===== config.mk =====
export PLATFORM = ihp-sg13g2
export DESIGN_NAME = mem_port_arbiter
export DESIGN_NICKNAME = d
export VERILOG_FILES = /design/src/rtl/mem_port_arbiter.sv
export SDC_FILE = /design/constraint.sdc
export NUM_CORES = 1
export LEC_CHECK = 0
export BUFFER_PORTS_ARGS = -buffer_cell sg13g2_buf_2
export CAP_MARGIN = 0
export CORE_ASPECT_RATIO = 1.75
export CORE_UTILIZATION = 40
export DETAILED_ROUTE_END_ITERATION = 10
export PLACE_DENSITY = 0.81
export SYNTH_ARGS = -nofsm -noshare
export SYNTH_HDL_FRONTEND = slang
export SYNTH_SLANG_ARGS = --single-unit

===== constraint.sdc =====
create_clock -name clk -period 1.9 [get_ports clk]
set_clock_uncertainty 0.1 [all_clocks]
set_input_delay 0.285 -clock clk [delete_from_list [all_inputs] [get_ports clk]]
set_output_delay 0.285 -clock clk [all_outputs]
set_load 0.02 [all_outputs]

===== src/rtl/mem_port_arbiter.sv =====
// Arbiter for a single-ported unified instruction/data memory shared by IF and MEM stages.
// Optional performance counters are compiled in when MEM_ARB_PERF_CNT_EN is defined.
module mem_port_arbiter #(
  parameter int ADDR_W = 32,
  parameter int DATA_W = 32
) (
  input  logic              clk,
  input  logic              rst,
  input  logic              if_req,
  input  logic [ADDR_W-1:0] if_addr,
  output logic [DATA_W-1:0] if_rdata,
  output logic              if_valid,
  input  logic              mem_rd,
  input  logic              mem_wr,
  input  logic [ADDR_W-1:0] mem_addr,
  input  logic [DATA_W-1:0] mem_wdata,
  output logic [DATA_W-1:0] mem_rdata,
  output logic              mem_valid,
  output logic              stall_if,
  output logic              stall_all,
  output logic              ram_req,
  output logic              ram_we,
  output logic [ADDR_W-1:0] ram_addr,
  output logic [DATA_W-1:0] ram_wdata,
  input  logic [DATA_W-1:0] ram_rdata,
  input  logic              ram_ack
`ifdef MEM_ARB_PERF_CNT_EN
  ,
  output logic [31:0]       perf_stall_cycles,
  output logic [15:0]       perf_conflicts
`endif
);

  localparam logic [1:0] IDLE = 2'd0;
  localparam logic [1:0] DATA = 2'd1;
  localparam logic [1:0] INST = 2'd2;

  logic [1:0] state;
  logic       last_data;
  logic       data_pend;
  logic       pulse;
  logic       can_grant;
  logic       pick_inst;

  assign data_pend = mem_rd | mem_wr;
  assign pulse     = if_valid | mem_valid;
  // A valid pulse still being high means the requester has not yet seen completion,
  // so granting now would re-serve the same held request.
  assign can_grant = (state == IDLE) && !pulse && (data_pend || if_req);
  assign pick_inst = if_req && (!data_pend || last_data);

  assign stall_all = data_pend & ~mem_valid;
  assign stall_if  = (if_req & ~if_valid) | stall_all;

  always_ff @(posedge clk or negedge rst) begin
    if (!rst) begin
      state     <= IDLE;
      last_data <= 1'b1;
      ram_req   <= 1'b0;
      ram_we    <= 1'b0;
      ram_addr  <= '0;
      ram_wdata <= '0;
      if_rdata  <= '0;
      mem_rdata <= '0;
      if_valid  <= 1'b0;
      mem_valid <= 1'b0;
    end else begin
      // NOTE: non-blocking assignments throughout; the pulses default low and are
      // overridden below, which is safe because the last NBA in the block wins.
      if_valid  <= 1'b0;
      mem_valid <= 1'b0;
      case (state)
        IDLE: begin
          if (can_grant) begin
            ram_req   <= 1'b1;
            last_data <= !pick_inst;
            if (pick_inst) begin
              state    <= INST;
              ram_addr <= if_addr;
              ram_we   <= 1'b0;
            end else begin
              state     <= DATA;
              ram_addr  <= mem_addr;
              ram_wdata <= mem_wdata;
              ram_we    <= mem_wr;
            end
          end
        end
        DATA, INST: begin
          if (ram_ack) begin
            ram_req <= 1'b0;
            ram_we  <= 1'b0;
            state   <= IDLE;
            if (state == INST) begin
              if_valid <= 1'b1;
              if_rdata <= ram_rdata;
            end else begin
              mem_valid <= 1'b1;
              if (!ram_we) mem_rdata <= ram_rdata;
            end
          end
        end
        default: state <= IDLE;
      endcase
    end
  end

`ifdef MEM_ARB_PERF_CNT_EN
  always_ff @(posedge clk or negedge rst) begin
    if (!rst) begin
      perf_stall_cycles <= '0;
      perf_conflicts    <= '0;
    end else begin
      if (stall_all && perf_stall_cycles != 32'hFFFF_FFFF)
        perf_stall_cycles <= perf_stall_cycles + 32'd1;
      if (can_grant && data_pend && if_req && perf_conflicts != 16'hFFFF)
        perf_conflicts <= perf_conflicts + 16'd1;
    end
  end
`endif

endmodule


==> results of run 1 <==
cell families after synthesis:
logic type / after synthesis / share of synthesized area
compound gates: 72 / 0.07379
buf+inv: 59 / 0.04704
flops: 135 / 0.6804
mux: 96 / 0.1792
simple gates: 21 / 0.01960
worst max-delay path: cells and delay by family, from the launching register on:
| family | cells | cell delay [ns] |
|---|---|---|
| and+or+nand+nor | 2 | 0.52 |
| buffers and inverters | 2 | 0.42 |
| DFF | 1 | 0.21 |
| AOI/OAI and AO/OA | 2 | 0.16 |
power by group through the flow:
stage	registers, mW	clock network (mW)	logic [mW]
2_1_floorplan	6.98	0	1.51
3_3_place_gp	6.30	0	3.72
3_5_place_dp	6.33	0	3.83
4_1_cts	6.33	3.55	3.90
5_1_grt	6.45	3.70	4.22
6_report	6.34	3.54	3.96
per-layer routing:
metal | vias up | GRT usage | routed length, µm
Metal2 | 2254 | 0.2471 | 14860
Metal3 | 137 | 0.1446 | 12010
Metal1 | 2285 | - | -
Metal4 | 0 | 0.002362 | 937
Metal5 | - | 0 | 0
cell usage after synthesis:
library cell	count
sg13g2_nand2b_1	3
sg13g2_inv_1	36
sg13g2_nor3_2	1
sg13g2_nor2b_1	3
sg13g2_a22oi_1	32
sg13g2_or4_1	1
sg13g2_buf_1	6
sg13g2_a21o_1	2
sg13g2_buf_4	1
sg13g2_nor2_1	3
sg13g2_nand2_1	4
sg13g2_nor3_1	1
sg13g2_mux2_1	96
sg13g2_o21ai_1	37
sg13g2_a21oi_1	1
sg13g2_and2_1	2
sg13g2_nand3_1	1
sg13g2_or2_1	2
sg13g2_dfrbpq_1	135
sg13g2_buf_2	12
sg13g2_buf_8	4
final timing paths:
check	to	slack [ns]	cells after the start
max in group asynchronous	if_rdata[14]	1.14	3
min reg2reg	if_rdata[4]	0.21	1
min in group asynchronous	if_rdata[9]	0.23	2
max reg2reg	ram_addr[26]	0.34	6
min	ram_addr[18]	0.01	3
max	ram_addr[26]	0.34	6
repair_timing:
action | in CTS | in global routing
setup buffers | 0 | 0
endpoints found under the hold margin | 42 | 31
hold buffers | 41 | 22
setup endpoints to repair | 0 | 0
state kept, by name, summed over array words and instances, names as in the netlist:
register   cells
state          2
mem_valid      1
mem_rdata     32
if_rdata      32
ram_wdata     32
ram_addr      32
last_data      1
ram_req        1
ram_we         1
if_valid       1
area by class of cell:
class	instances	area share
multi-input cells	189	0.1778
clock buffers	49	0.1009
clock inverters	7	0.002556
inverters	36	0.01315
repair buffers	386	0.2619
flip-flops and latches	135	0.4436
metrics by stage:
stage | total power [mW] | util
floorplan | 8.489 | -
CTS | 13.78 | 0.6085
global route | 14.37 | 0.6236
global placement | 10.02 | 0.5160
detailed placement | 10.16 | 0.5160
finish | 13.84 | 0.6236
==> key figures, run 1 <==
Power
  • Proportion of total power due to net switching: 0.2664
  • Clk pwr share: 0.256
  • Power per unit of standard cell area: 928.6 mW/mm²
  • Combinational cell fraction of total power: 0.286
  • Share of power burned in registers: 0.458
  • Design internal power: 10.16 mW
  • Peak VDD IR: 8812 µV
  • Standby leakage power: 723.8 nW
  • P_sw: 3.687 mW

Route
  • Detailed-routing iteration count for the pre-antenna-repair pass: 4
  • Routed wire length: 27810 µm
  • Number of design rule violations left after detail routing: 0
  • Wire per inst: 34.68 µm
  • Vias/cell: 5.830
  • Number of violations reported at the end of detailed-routing iteration 0: 264
  • Number of nets still failing antenna checks after routing: 0
  • Total number of vias: 4676

Outcome
  • Result of the run: finished, violations left
  • Violations in the final reports: fanout limit

Floorplan
  • Rows: 54
  • Floorplan Core Area: 0.02391 mm²
  • Chip width: 152.8 µm
  • I/O pin total: 268
  • Die outline area: 0.03687 mm²
  • Inserted tap cell count: 0
  • Effective utilization at floorplan: 0.4066
  • Die Y-Extent: 241.2 µm

STA
  • Pins over their fanout limit: 1
  • Slew HR: 0.8915
  • Total of endpoints with negative setup slack in the final report: 0
  • Worst-margin pin slew: 0.2721 ns
  • WHS: 0.01139 ns
  • Post-route setup slack: 0.3422 ns
  • Setup repair after global routing missed its margin: false
  • Setup TNS: 0 ns
  • Achievable frequency: 642.0 MHz
  • Final period demand of the worst path: 1.558 ns
  • Final number of hold-violating endpoints: 0
  • Max-slew violation total from the final report: 0
  • Period utilisation layout: 0.8199

Logic synthesis
  • Largest area contributor in the netlist: sg13g2_dfrbpq_1
  • Post-synthesis net count: 517
  • Netlist cell types: 21
  • Combined area of all synthesized cells: 0.009722 mm²
  • Fraction of post-synthesis cell area in the top cell type by area: 0.6804
  • Instance count of the mapped netlist: 383
  • Per-instance average area after synthesis: 25.38 µm²
  • Share of synthesized area occupied by flip-flops and latches: 0.6804
  • Yosys warnings: 1
  • Leading cell types by total area after synthesis: sg13g2_dfrbpq_1 68%, sg13g2_mux2_1 18%, sg13g2_a22oi_1 3.6%
  • Number of synthesized register bits: 135

Clock tree
  • Number of buffers added by the clock tree synthesis step: 49
  • H-Tree Depth: 5
  • Post-cts gate resize count: 0
  • Total clock sinks: 135
  • Maximum number of buffers from clock root to sink: 3
  • Clock root cell: sg13g2_buf_8
  • CTS tree: built
  • Register clock-pin slew on the reported worst setup and hold paths: 0.03 ns
  • Latest clock arrival within the worst-skew pair: 0.36 ns

Flow run
  • Number of max-cap violations: 0

Placement
  • Routability congestion estimate: 0.6237
  • Hpwl dp: 20030 µm
  • Placed instance count: 683
  • Port Buf Inserts: 267
  • Placed cell areas: 0.01234 mm²
  • Pre-CTS setup slack: 0.3986 ns

GRT
  • Largest net degree at the start of global routing: 17
  • Antenna violations before repair: 0
  • First-pass GRT wire length: 38910 µm
  • Overall fraction of global-route tracks in use: 0.09532
  • Via count of the first global-routing pass: 4797
  • Total congestion overflow: 0

Final layout
  • Final-stage net count: 931
  • Fraction of layout instances using a drive strength above 1: 0.4102
  • Post-Layout Cell Count: 802
  • Multi-input logic area: 0.002651 mm²
  • Growth of design area from synthesis to finish: 53.34%
  • Storage cell area: 0.006613 mm²
  • Final std cell area, no fill: 0.01491 mm²
  • Leading cell types in the layout, fill and taps excluded: 276 x sg13g2_buf_2, 135 x sg13g2_dfrbpq_1, 96 x sg13g2_mux2_1
  • Commonest non-fill, non-tap cell in the layout: sg13g2_buf_2
  • Fill cells: 1059
  • Diode insertion count for antenna repair: 0

Worst setup path
  • Largest driver fanout on the critical path: 8
  • CP startpoint kind: flip-flop
  • Maximum single-stage delay on the critical path: 0.26 ns
  • Critical path origin: state[1]
  • Launch point of the worst reg-to-reg path: state[1]
  • Slowest stage cell, crit path: sg13g2_or4_1
  • Library cell appearing most often on the critical path: sg13g2_buf_1
  • Data arrival time of the critical path: 1.68 ns
  • Setup CP Type: reg2reg
  • Critical Path Sink Type: flip-flop
  • Critical path cell sequence: or4_1 > nor3_2 > buf_1 > buf_1 > a22oi_1 > o21ai_1
  • Endpoint required time on the critical path: 2.02 ns

Min path
  • Hold wc startpoint: if_addr[18]
  • Type of the tightest min-delay check: in2reg
Note: power is estimated with default switching activity, not from simulation.
==> run 2, diff against run 1 <==
--- a/config.mk
+++ b/config.mk
@@ -10,7 +10,7 @@
 export CORE_ASPECT_RATIO = 1.75
 export CORE_UTILIZATION = 40
 export DETAILED_ROUTE_END_ITERATION = 10
-export PLACE_DENSITY = 0.81
+export PLACE_DENSITY = 0.84
 export SYNTH_ARGS = -nofsm -noshare
 export SYNTH_HDL_FRONTEND = slang
 export SYNTH_SLANG_ARGS = --single-unit
==> constraint.sdc (replaced) <==
create_clock -name clk -period 1.4 [get_ports clk]
set_clock_uncertainty 0.1 [all_clocks]
set_input_delay 0.21 -clock clk [delete_from_list [all_inputs] [get_ports clk]]
set_output_delay 0.21 -clock clk [all_outputs]
set_load 0.02 [all_outputs]
==> run 2 against run 1 <==
Effect of this change:
- the run still ends with fanout limit unresolved
- die area stayed put
- sequential share of layout area down 3.7 points
- wire length up 16%
- core utilization grew 5.8 points
- total power up 40%
- largest power group unchanged
- critical path type unchanged
- via count increased by 12%
- largest cell class unchanged
==> key figures, run 2 (synthesis gave the netlist of run 1 again) <==
Floorplan
  • Floorplan Core Area: 0.02391 mm² (unchanged)
  • Rows: 54 (unchanged)
  • Chip width: 152.8 µm (unchanged)
  • Die outline area: 0.03687 mm² (unchanged)
  • I/O pin total: 268 (unchanged)
  • Inserted tap cell count: 0 (unchanged)
  • Die Y-Extent: 241.2 µm (unchanged)
  • Effective utilization at floorplan: 0.4066 (unchanged)

Power
  • Power per unit of standard cell area: 1191 mW/mm² (+28%)
  • Standby leakage power: 678.3 nW (-6.3%)
  • Total design power: 19.39 mW (+40%)
  • Peak VDD IR: 24890 µV (+180%)

Route
  • Detailed-routed wire length on Metal3: 13660 µm (+14%)
  • Routed wire length: 32380 µm (+16%)
  • Vias/cell: 5.983 (+2.6%)
  • WL Metal2: 16510 µm (+11%)
  • Length of routed Metal4 wiring: 2173 µm (+130%)
  • Total number of vias: 5235 (+12%)
  • Detailed-routing iteration count for the pre-antenna-repair pass: 5 (+1)
  • Number of nets still failing antenna checks after routing: 0 (unchanged)
  • Number of design rule violations left after detail routing: 0 (unchanged)
  • Number of violations reported at the end of detailed-routing iteration 0: 424 (+61%)
  • Wire per inst: 37.00 µm (+6.7%)

Final layout
  • Final std cell area, no fill: 0.01628 mm² (+9.2%)
  • Final-stage net count: 1004 (+7.8%)
  • Post-Layout Cell Count: 875 (+9.1%)
  • Commonest non-fill, non-tap cell in the layout: sg13g2_buf_2
  • Growth of design area from synthesis to finish: 67.51%
  • Diode insertion count for antenna repair: 0 (unchanged)
  • Leading cell types in the layout, fill and taps excluded: 285 x sg13g2_buf_2, 134 x sg13g2_dfrbpq_1, 132 x sg13g2_dlygate4sd3_1
  • Fraction of layout instances using a drive strength above 1: 0.4046 (-0.005653)
  • Final Util: 0.6812 (+0.05761)

Worst setup path
  • Slowest stage cell, crit path: sg13g2_or4_1
  • Largest driver fanout on the critical path: 8 (unchanged)
  • Number of buffer and inverter stages on the critical path: 2 (unchanged)
  • Setup CP Type: reg2reg
  • Critical Path Sink Type: flip-flop
  • Maximum single-stage delay on the critical path: 0.24 ns (-0.02 ns)
  • Family of cells with the greatest summed delay on the critical path: simple AND/OR/NAND/NOR gates
  • Endpoint required time on the critical path: 1.52 ns (-0.50 ns)
  • Data arrival time of the critical path: 1.49 ns (-0.19 ns)
  • Critical path cell sequence: or4_1 > nor3_2 > buf_8 > buf_2 > a22oi_1 > o21ai_1
  • CP startpoint kind: flip-flop

STA
  • Period utilisation layout: 0.9779 (+0.1581)
  • Final number of hold-violating endpoints: 0 (unchanged)
  • Worst-margin pin slew: 0.2593 ns (-0.01285 ns)
  • Pins over their fanout limit: 1 (unchanged)
  • Slew HR: 0.8966 (+0.005125)
  • Achievable frequency: 730.4 MHz (+14%)
  • Max-slew violation total from the final report: 0 (unchanged)
  • Total of endpoints with negative setup slack in the final report: 0 (unchanged)
  • Final period demand of the worst path: 1.369 ns (-0.1886 ns)

Min path
  • Type of the tightest min-delay check: in2async

Clock tree
  • Total clock sinks: 135 (unchanged)
  • Latest clock arrival within the worst-skew pair: 0.37 ns (about the same)
  • Register clock-pin slew on the reported worst setup and hold paths: 0.03 ns (about the same)
  • Number of buffers added by the clock tree synthesis step: 49 (unchanged)
  • H-Tree Depth: 5 (unchanged)
  • CTS tree: built
  • Maximum number of buffers from clock root to sink: 3 (unchanged)
  • Clock root cell: sg13g2_buf_8

Flow run
  • Number of max-cap violations: 0 (unchanged)

Placement
  • Placed cell areas: 0.01251 mm² (+1.4%)
  • Placed instance count: 685 (+0.29%)
  • Port Buf Inserts: 267 (unchanged)
  • Routability congestion estimate: 0.6347 (+1.8%)
  • Hpwl dp: 19230 µm (-4.0%)

Outcome
  • Result of the run: finished, violations left
  • Violations in the final reports: fanout limit

GRT
  • First-pass GRT wire length: 46590 µm (+20%)
  • Total congestion overflow: 0 (unchanged)
  • Overall fraction of global-route tracks in use: 0.1179 (+0.02259)
  • Antenna violations before repair: 0 (unchanged)
  • Via count of the first global-routing pass: 5408 (+13%)
  • Largest net degree at the start of global routing: 17 (unchanged)
run 2: metal layers:
| metal | track usage | part of all wire | vias up |
|---|---|---|---|
| Metal5 | 0 | 0.0012 | - |
| Metal4 | 0.01542 | 0.067 | 8 |
| Metal3 | 0.1697 | 0.42 | 284 |
| Metal2 | 0.3053 | 0.51 | 2506 |
| Metal1 | - | - | 2437 |
run 2: final cells by class:
type	count	area, µm²
clock buffer	49	1504
fill	926	7622
multi-input combinational	189	2656
inverter	36	196.0
sequential	135	6615
timing repair buffer	459	5274
clock inverter	7	38.10
run 2: worst paths after layout:
path,cells after the start,slack (ns),end,startpoint
max,6,0.03,ram_addr[1],mem_valid
min,2,0.08,ram_wdata[9],rst
max reg2reg,6,0.03,ram_addr[1],mem_valid
min reg2reg,1,0.21,if_rdata[28],if_rdata[28]
max in group asynchronous,4,0.67,mem_rdata[6],rst
min in group clk,6,0.20,last_data,mem_rd
run 2: metrics by stage:
stage                      TNS [ns]  setup slack [ns]  hold slack [ns]
after floorplan                   0            0.2142           0.1770
after CTS                         0           0.04703          0.03586
after global routing      -0.003139         -0.003139          0.06816
after detailed placement          0           0.05697           0.2024
after global placement            0            0.1264           0.1878
final                             0           0.03089          0.07854
run 2: power by group:
group	switching (mW)	internal, mW	total (mW)
clock	1.45	3.40	4.85
combinational	3.11	2.80	5.91
sequential	0.738	7.89	8.63
run 2: what timing repair did:
action | 4_1_cts | 5_1_grt
endpoints found under the hold margin | 133 | 0
gates resized for setup | 0 | 13
setup endpoints to repair | 0 | 37
hold buffers | 132 | 0
setup buffers | 0 | 2
